**src/rtl/wbm_cmd_master_pkg.sv**
```systemverilog
// Shared definitions for the Wishbone command masters: FSM state
// encodings and the default abort timeout.
package wbm_cmd_master_pkg;

   localparam logic [1:0] S_IDLE = 2'd0;
   localparam logic [1:0] S_REQ  = 2'd1;
   localparam logic [1:0] S_WAIT = 2'd2;
   localparam logic [1:0] S_RESP = 2'd3;

   localparam int unsigned DEFAULT_TIMEOUT = 32'd255;

endpackage

```
**src/rtl/wb_timeout.sv**
```systemverilog
// Saturating cycle counter used to abort bus transactions whose slave
// never acknowledges. The count is cleared on clr_i, advances on en_i,
// sticks at MAX, and expired_o flags that it has reached MAX.
module wb_timeout #(
   parameter int unsigned MAX   = 32'd255,
   parameter int unsigned CNT_W = $clog2(MAX + 32'd1)
) (
   input  logic clk_i,
   input  logic rst_ni,
   input  logic clr_i,
   input  logic en_i,
   output logic expired_o
);

   localparam logic [CNT_W-1:0] CNT_MAX = CNT_W'(MAX);
   localparam logic [CNT_W-1:0] CNT_ONE = CNT_W'(1);

   logic [CNT_W-1:0] cnt_q;
   logic [CNT_W-1:0] cnt_d;

   // Next count: clear wins, otherwise increment until saturated.
   always_comb begin
      cnt_d = cnt_q;
      if (clr_i) begin
         cnt_d = {CNT_W{1'b0}};
      end else if (en_i && (cnt_q != CNT_MAX)) begin
         cnt_d = cnt_q + CNT_ONE;
      end else begin
         cnt_d = cnt_q;
      end
   end

   // Counter register.
   always_ff @(posedge clk_i or negedge rst_ni) begin
      if (!rst_ni) begin
         cnt_q <= {CNT_W{1'b0}};
      end else begin
         cnt_q <= cnt_d;
      end
   end

   assign expired_o = (cnt_q == CNT_MAX);

endmodule

```
**src/rtl/wbm_cmd_master.sv**
```systemverilog
// Wishbone B4 pipelined master: one command in, one single-beat bus
// transaction out, one response back. Only one transaction is in flight.
// All outputs come from flops or from a decode of the state register, so
// no input reaches an output combinationally.
module wbm_cmd_master
   import wbm_cmd_master_pkg::*;
#(
   parameter int unsigned ADDR_W  = 32'd16,
   parameter int unsigned DATA_W  = 32'd32,
   parameter int unsigned SEL_W   = DATA_W / 32'd8,
   parameter int unsigned TIMEOUT = DEFAULT_TIMEOUT
) (
   input  logic              wb_clk_i,
   input  logic              wb_rst_ni,
   input  logic              cmd_valid_i,
   output logic              cmd_ready_o,
   input  logic              cmd_we_i,
   input  logic [SEL_W-1:0]  cmd_sel_i,
   input  logic [ADDR_W-1:0] cmd_adr_i,
   input  logic [DATA_W-1:0] cmd_dat_i,
   output logic              rsp_valid_o,
   input  logic              rsp_ready_i,
   output logic [DATA_W-1:0] rsp_dat_o,
   output logic              rsp_err_o,
   output logic              wb_cyc_o,
   output logic              wb_stb_o,
   input  logic              wb_stall_i,
   input  logic              wb_ack_i,
   output logic              wb_we_o,
   output logic [SEL_W-1:0]  wb_sel_o,
   output logic [ADDR_W-1:0] wb_adr_o,
   output logic [DATA_W-1:0] wb_dat_o,
   input  logic [DATA_W-1:0] wb_dat_i
);

   logic [1:0]        state_q,   state_d;
   logic              we_q,      we_d;
   logic [SEL_W-1:0]  sel_q,     sel_d;
   logic [ADDR_W-1:0] adr_q,     adr_d;
   logic [DATA_W-1:0] dat_q,     dat_d;
   logic [DATA_W-1:0] rsp_dat_q, rsp_dat_d;
   logic              rsp_err_q, rsp_err_d;

   logic              tmo_clr_s;
   logic              tmo_en_s;
   logic              tmo_expired_s;

   wb_timeout #(
      .MAX (TIMEOUT)
   ) u_timeout (
      .clk_i     (wb_clk_i),
      .rst_ni    (wb_rst_ni),
      .clr_i     (tmo_clr_s),
      .en_i      (tmo_en_s),
      .expired_o (tmo_expired_s)
   );

   // Transaction FSM: next state, command latch and response capture.
   always_comb begin
      state_d   = state_q;
      we_d      = we_q;
      sel_d     = sel_q;
      adr_d     = adr_q;
      dat_d     = dat_q;
      rsp_dat_d = rsp_dat_q;
      rsp_err_d = rsp_err_q;
      tmo_clr_s = 1'b0;
      tmo_en_s  = 1'b0;
      case (state_q)
         S_IDLE: begin
            if (cmd_valid_i) begin
               we_d      = cmd_we_i;
               sel_d     = cmd_sel_i;
               adr_d     = cmd_adr_i;
               dat_d     = cmd_dat_i;
               tmo_clr_s = 1'b1;
               state_d   = S_REQ;
            end else begin
               state_d = S_IDLE;
            end
         end
         S_REQ: begin
            tmo_en_s = 1'b1;
            // An ack here is spurious, so expiry alone decides the abort.
            if (tmo_expired_s) begin
               rsp_dat_d = {DATA_W{1'b0}};
               rsp_err_d = 1'b1;
               state_d   = S_RESP;
            end else if (!wb_stall_i) begin
               state_d = S_WAIT;
            end else begin
               state_d = S_REQ;
            end
         end
         S_WAIT: begin
            tmo_en_s = 1'b1;
            // A late ack arriving on the expiry cycle still completes normally.
            if (wb_ack_i) begin
               rsp_dat_d = we_q ? {DATA_W{1'b0}} : wb_dat_i;
               rsp_err_d = 1'b0;
               state_d   = S_RESP;
            end else if (tmo_expired_s) begin
               rsp_dat_d = {DATA_W{1'b0}};
               rsp_err_d = 1'b1;
               state_d   = S_RESP;
            end else begin
               state_d = S_WAIT;
            end
         end
         S_RESP: begin
            if (rsp_ready_i) begin
               state_d = S_IDLE;
            end else begin
               state_d = S_RESP;
            end
         end
         default: begin
            state_d = S_IDLE;
         end
      endcase
   end

   // State, bus request and response registers.
   always_ff @(posedge wb_clk_i or negedge wb_rst_ni) begin
      if (!wb_rst_ni) begin
         state_q   <= S_IDLE;
         we_q      <= 1'b0;
         sel_q     <= {SEL_W{1'b0}};
         adr_q     <= {ADDR_W{1'b0}};
         dat_q     <= {DATA_W{1'b0}};
         rsp_dat_q <= {DATA_W{1'b0}};
         rsp_err_q <= 1'b0;
      end else begin
         state_q   <= state_d;
         we_q      <= we_d;
         sel_q     <= sel_d;
         adr_q     <= adr_d;
         dat_q     <= dat_d;
         rsp_dat_q <= rsp_dat_d;
         rsp_err_q <= rsp_err_d;
      end
   end

   assign cmd_ready_o = (state_q == S_IDLE);
   assign wb_cyc_o    = (state_q == S_REQ) || (state_q == S_WAIT);
   assign wb_stb_o    = (state_q == S_REQ);
   assign rsp_valid_o = (state_q == S_RESP);
   assign rsp_dat_o   = rsp_dat_q;
   assign rsp_err_o   = rsp_err_q;
   assign wb_we_o     = we_q;
   assign wb_sel_o    = sel_q;
   assign wb_adr_o    = adr_q;
   assign wb_dat_o    = dat_q;

endmodule

```
**config.mk**
```make
export PLATFORM = asap7
export DESIGN_NAME = wbm_cmd_master
export DESIGN_NICKNAME = d
export VERILOG_FILES = /design/src/rtl/wbm_cmd_master_pkg.sv /design/src/rtl/wb_timeout.sv /design/src/rtl/wbm_cmd_master.sv
export SDC_FILE = /design/constraint.sdc
export NUM_CORES = 1
export LEC_CHECK = 0
export BUFFER_PORTS_ARGS = -buffer_cell BUFx4_ASAP7_75t_R
export CORE_MARGIN = 1.2
export CORE_UTILIZATION = 55
export CORNER = BC
export DETAILED_ROUTE_END_ITERATION = 12
export GPL_ROUTABILITY_DRIVEN = 1
export HOLD_SLACK_MARGIN = 8.0
export MAX_ROUTING_LAYER = M5
export PLACE_DENSITY = 0.87
export RECOVER_POWER = 100
export REMOVE_ABC_BUFFERS = 1
export SYNTH_ARGS = -nofsm -noshare
export SYNTH_HDL_FRONTEND = slang
export SYNTH_SLANG_ARGS = --single-unit
```
**constraint.sdc**
```tcl
# times in ps, capacitances in fF
create_clock -name wb_clk_i -period 525 [get_ports wb_clk_i]
set_input_delay 52.5 -clock wb_clk_i [delete_from_list [all_inputs] [get_ports wb_clk_i]]
set_output_delay 52.5 -clock wb_clk_i [all_outputs]
set_load 0.5 [all_outputs]
```
==> results of run 1 <==
[report_power, final]
part	internal, mW	total (mW)	switching, mW
Combinational	0.413	0.656	0.243
Sequential	0.431	0.493	0.0625
Clock	0.0914	0.179	0.0878
[placed cells by master (no fill, tap or decap), types with 4 or more instances in the layout]
cell type,netlist,routed
AND2x2,83,83
OA211x2,6,6
INVx1,95,96
AOI21x1,4,4
TIEHIx1,1,96
DFFASRHQNx1,96,96
AND3x1,31,31
OA21x2,33,33
AO21x1,58,58
BUFx4,0,188
BUFx2,24,4
OR3x1,6,7
[cell families after synthesis]
family | Yosys count | share of synthesized area
and+or+nand+nor | 132 | 0.1786
buffers and inverters | 123 | 0.09657
AOI/OAI and AO/OA | 107 | 0.1599
DFF | 96 | 0.5566
xor gates and xnor gates | 3 | 0.007583
other | 1 | 0.0006690
[state kept, by name (all words and copies together) (netlist names)]
signal,flops
wb_dat_o,32
rsp_err_o,1
rsp_dat_o,32
wb_we_o,1
wb_sel_o,4
u_timeout.cnt_q,8
wb_adr_o,16
state_q,2
[worst reg2reg max path, stage by stage (launching register included)]
cell and delay (ps):
DFFASRHQNx1 68, INVx1 23, AND3x1 89, OR3x1 93, OA211x2 39
[cells in the mapped netlist (all sizes together), types with 2 or more instances]
cell type  instances
DFFASRHQN         96
INV               96
AND2              83
AO21              58
OA21              33
AND3              31
BUF               27
OR3                7
OA211              6
AOI21              4
OR2                3
OR4                3
AOI211             2
NAND2              2
NOR2               2
OAI21              2
XNOR2              2
[worst max path at each step]
stage	start	slack, ps	endpoint
after floorplan	state_q[1]$_DFF_PN0_	267	rsp_dat_o[1]$_DFFE_PN0P_
after global placement	state_q[1]$_DFF_PN0_	242	rsp_dat_o[24]$_DFFE_PN0P_
after detailed placement	state_q[1]$_DFF_PN0_	237	rsp_dat_o[24]$_DFFE_PN0P_
after CTS	state_q[1]$_DFF_PN0_	233	rsp_dat_o[24]$_DFFE_PN0P_
after global routing	state_q[1]$_DFF_PN0_	186	rsp_dat_o[24]$_DFFE_PN0P_
final	state_q[1]$_DFF_PN0_	201	rsp_dat_o[24]$_DFFE_PN0P_
[area by class of cell]
cell class	count	area [sq um]
Clock buffer	14	1.866
Clock inverter	1	0.07290
Fill cell	555	24.19
Inverter	96	4.199
Multi-Input combinational cell	242	22.61
Sequential cell	96	36.39
Tap cell	78	2.274
Tie cell	96	4.199
Timing Repair Buffer	182	18.49
[stage by stage]
stage               instances  total power [mW]
detailed placement        790             1.156
global route              805             1.374
floorplan                 530            0.8700
finish                    805             1.329
global placement          790             1.146
CTS                       805             1.332
[per-layer routing]
layer  share of wire  track usage  up-vias
M1                 -            -     1852
M2              0.34       0.2394     2559
M3              0.42       0.1727      439
M4              0.17      0.05812       88
M5             0.069      0.05019        0
M6                 0            -        0
M7                 0            -        -
==> summary.md, run 1 <==
| Metric | Value |
|---|---|
| Die area | 176.9 sq um |
| Leak | 44.92 nW |
| Sink Count | 96 |
| Critical path buffers and inverters | 1 |
| Routed WL per cell | 1.867 um |
| Failing checks | slew limit |
| Post-CTS Setup Bufs | 0 |
| Clock Tree Buf Depth | 2 |
| Final hold vios | 0 |
| Critical path's top delay family | simple AND/OR/NAND/NOR gates |
| FF+latch count, synth | 96 |
| CP arrival | 358 ps |
| Die W | 13.30 um |
| Max-Cap Viols | 0 |
| Top-area cell type share of the netlist area | 0.5566 |
| Post-Syn Area per Cell | roughly 0.14 sq um |
| Critical path class | reg2reg |
| CP cell instances | INVx1, AND3x1, OR3x1, OA211x2 |
| H-tree Lvls | 3 |
| Area contributors post-synth | DFFASRHQNx1 (56%), AND2x2 (11%), AO21x1 (7.8%) |
| CTS Buf Count | 9 |
| Crit. End Element | flop |
| Top Ports | 181 |
| Max frequency | 3.089 GHz |
| Vias in the first global route | 4805 |
| # setup viols final | 0 |
| Slowest cell on crit path | OR3x1 |
| Clock Latency Late Sink | 47 ps |
| Final min period | approximately 320 ps |
| Largest net degree at the start of global routing | 97 |
| CP max FO | 34 |
| Relative slew margins | -0.06300 |
| Cell row count | 39 |
| Slew Viols, Final | 87 |
| First-pass GRT wire length | 2387 um |
| Synth area leader | DFFASRHQNx1 |
| Status | complete, but fails checks |
| Routed wl M4 | between 200 and 250 um |
| Setup slack after placement | between 200 and 250 ps |
| GPL Wtd Cong | 0.6241 |
| Dpl hpwl | 1150 um |
| Skew final | 2.910 ps |
| Async SR Flop Fraction | 1.000 |
| Worst R2R Setup Slack | ~200 ps |
| Post-route setup slack | 201.3 ps |
| PwrDens | 14740 nW/um^2 |
| Final hold slack | 23.09 ps |
| Reg2reg start | state_q[1]$_DFF_PN0_ |
| Critical R2R Capture | rsp_dat_o[24]$_DFFE_PN0P_ |
| WP data required | 559 ps |
| CTS tree | done |
| Crit. path cell count | 4 |
| Hold crit path type | in2reg |
| CP startpoint kind | flop |
| Maximum vdd ir drop | around 0.0077 V |
| RSZ-0062 raised after global routing | false |
| Via density per instance | 6.134 |
| DRC violations left | 0 |
| Die height | 13.30 um |
| Clock-pin slew of the registers on the worst-case setup and hold paths | between 15 and 20 ps |
| Number of port buffers | 180 |
| Reg2Reg Depth | 4 |
| Finished Cell Area | 90.10 sq um |
| Synth unique cells | 28 |
| Placed cell area | 88.25 sq um |
| Final period utilization | 0.6166 |
| Clock root buffer | BUFx4 |
| Starting DRC count in detailed routing | 166 |
| Antenna diode count | 0 |
| Share of layout cells above drive strength 1 | 0.4457 |
| Via count | 4938 |
| Area Growth Syn to Fin | 37.82% |
| TNS Setup | 0 ps |
| Core area | between 100 and 150 sq um |
| Hold path cells | 2 |
| Layout Nets | 814 |
| Yosys warning total | 1 |
| Ys flop type | DFFASRHQNx1 |
| Seq/Total Area, Yosys | 0.5566 |
| Tot GR Track Use | 0.1350 |
| Min-delay src | cmd_dat_i[23] |
| Util after Layout | 0.7884 |
| Mapped Area | 65.38 sq um |
| TritonRoute pass-1 iters | 4 |
| Mapped Cells | 462 |
| Worst Hold End | wb_dat_o[23]$_DFFE_PN0P_ |
| M3 WL | 633 um |
| Worst slew pin tran | 340.2 ps |
| CTS resizes | 0 |
| Post-CTS Hold Buffers | 0 |
| WL M2 | 518 um |
| Antenna Nets Post-Route | 0 |
| CP max stage delay | 90 ps |
| Starting Density | 0.5720 |
| WL final | around 1500 um |
| GRT overflow | 0 |
Power figures use the tool's default switching activity.
==> inputs of run 2 (changes only) <==
CORE_UTILIZATION = 46   (was 55)
PLACE_DENSITY = 0.78   (was 0.87)
clock period = 265 ps   (was 525 ps; I/O delays follow)
==> summary.md, run 2 (synthesis gave the netlist of run 1 again) <==
| Metric | Value |
|---|---|
| First-pass GRT wire length | ~2600 um |
| Via density per instance | 5.917 |
| H-tree Lvls | 3 |
| TNS Setup | 0 ps |
| Leak | 49.28 nW |
| Relative slew margins | -0.07383 |
| Number of port buffers | 180 |
| Clock Latency Late Sink | 48 ps |
| Clock-pin slew of the registers on the worst-case setup and hold paths | 20 ps |
| Max-Cap Viols | 0 |
| Fill cell count | 650 |
| Core area | between 100 and 150 sq um |
| Critical path buffers and inverters | 0 |
| RSZ-0062 raised after global routing | false |
| CP arrival | 286 ps |
| CTS tree | done |
| Footprint of the multi-input gates | 22.63 sq um |
| CP max stage delay | about 63 ps |
| Commonest non-fill, non-tap cell in the layout | BUFx4 |
| Clock root buffer | BUFx4 |
| # setup viols final | 0 |
| PwrDens | about 27000 nW/um^2 |
| Pwr Total | approximately 2.7 mW |
| Most frequent cells in the layout | BUFx4 (188), INVx1 (96), DFFASRHQNx1 (96), TIEHIx1 (96), BUFx2 (94) |
| Top Ports | 181 |
| CTS resizes | 0 |
| Layout Nets | 909 |
| Cell row count | 43 |
| Sink Count | 96 |
| Die area | 205.1 sq um |
| Vias in the first global route | 5299 |
| Share of layout cells above drive strength 1 | 0.5109 |
| Final period utilization | 0.9142 |
| Starting Density | 0.4762 |
| Area Growth Syn to Fin | 48.77% |
| Starting DRC count in detailed routing | 137 |
| Tot GR Track Use | 0.1257 |
| Via count | 5373 |
| Routed WL per cell | 1.750 um |
| Final hold vios | 0 |
| Maximum vdd ir drop | 0.01034 V |
| WL M2 | 610 um |
| CP max FO | 33 |
| Skew final | 3.142 ps |
| Critical path's top delay family | simple AND/OR/NAND/NOR gates |
| Crit. End Element | flop |
| Final min period | 242.3 ps |
| CTS Buf Count | 9 |
| M3 WL | 702 um |
| WL final | 1589 um |
| Routed wl M4 | 207 um |
| Slew Viols, Final | 56 |
| DRC violations left | 0 |
| FF+latch area | 36.39 sq um |
| Uppermost routed layer | M5 |
| GRT overflow | 0 |
| Status | complete, but fails checks |
| CP cell instances | XNOR2x1, OR4x1, OR3x2, OA211x2 |
| Dpl hpwl | between 1000 and 1500 um |
| Antenna Nets Post-Route | 0 |
| Worst slew pin tran | 343.6 ps |
| Largest net degree at the start of global routing | slightly below 100 |
| Final hold slack | 14.65 ps |
| Die W | 14.32 um |
| Critical path class | reg2reg |
| TritonRoute pass-1 iters | 4 |
| Hold crit path type | in2reg |
| Max frequency | 4.128 GHz |
| Failing checks | slew limit |
| Slowest cell on crit path | DFFASRHQNx1 |
| Antenna diode count | 0 |
| Die height | 14.32 um |
| GPL Wtd Cong | slightly above 0.6 |
| Clock Tree Buf Depth | 2 |
| WP data required | 308 ps |
| CP startpoint kind | flop |
==> run 2: changes by cell type in the layout (fill, tap and decap cells not counted), sizes merged <==
cell  delta
BUF     +95
==> run 2: metal layers <==
metal | track usage | up-vias
M2 | 0.2211 | 2852
M4 | 0.04854 | 77
M7 | - | -
M6 | - | 0
M1 | - | 2041
M3 | 0.1740 | 403
M5 | 0.03357 | 0
==> run 2: final timing paths <==
path	cells after the start	start	to	slack, ps
max in group asynchronous	2	wb_rst_ni	wb_dat_o[15]$_DFFE_PN0P_	138
max	4	state_q[0]$_DFF_PN0_	rsp_dat_o[7]$_DFFE_PN0P_	23
min reg2reg	1	rsp_err_o$_DFFE_PN0P_	rsp_err_o$_DFFE_PN0P_	39
min	4	rsp_ready_i	state_q[1]$_DFF_PN0_	15
max reg2reg	4	state_q[0]$_DFF_PN0_	rsp_dat_o[7]$_DFFE_PN0P_	23
min in group asynchronous	2	wb_rst_ni	rsp_dat_o[15]$_DFFE_PN0P_	41
==> run 2: repair_timing <==
item                                   in CTS  in global routing
setup buffers                               0                  0
endpoints found under the hold margin      83                 11
hold buffers                               88                  1
==> run 2: tightest hold or removal path: stages <==
cell     delay, ps
BUFx2           10
BUFx4           16
NAND2x1          7
AO21x1          16
==> run 2: area by class of cell <==
cell class                      count  share of cell area
Sequential cell                    96              0.3742
Timing Repair Buffer              277              0.2620
Inverter                           96             0.04317
Clock inverter                      1            0.001049
Clock buffer                       14             0.01799
Tie cell                           96             0.04317
Multi-Input combinational cell    242              0.2326
Tap cell                           86             0.02578
==> run 2: stage by stage <==
step / utilization / instances / worst slack, ps / area, sq um
global placement: 0.6483 / 804 / 31.58 / 89.01
finish: 0.7084 / 908 / 22.74 / 97.26
detailed placement: 0.6483 / 804 / 29.40 / 89.01
CTS: 0.7085 / 907 / 25.39 / 97.28
global route: 0.7084 / 908 / 16.84 / 97.26
floorplan: - / 530 / 7.142 / 67.43
==> run 2: report_power, final <==
part | switching [mW] | internal [mW] | total [mW]
sequential | 0.101 | 0.854 | 0.955
combinational | 0.515 | 0.848 | 1.36
clock | 0.175 | 0.165 | 0.341
total | 0.792 | 1.87 | 2.66
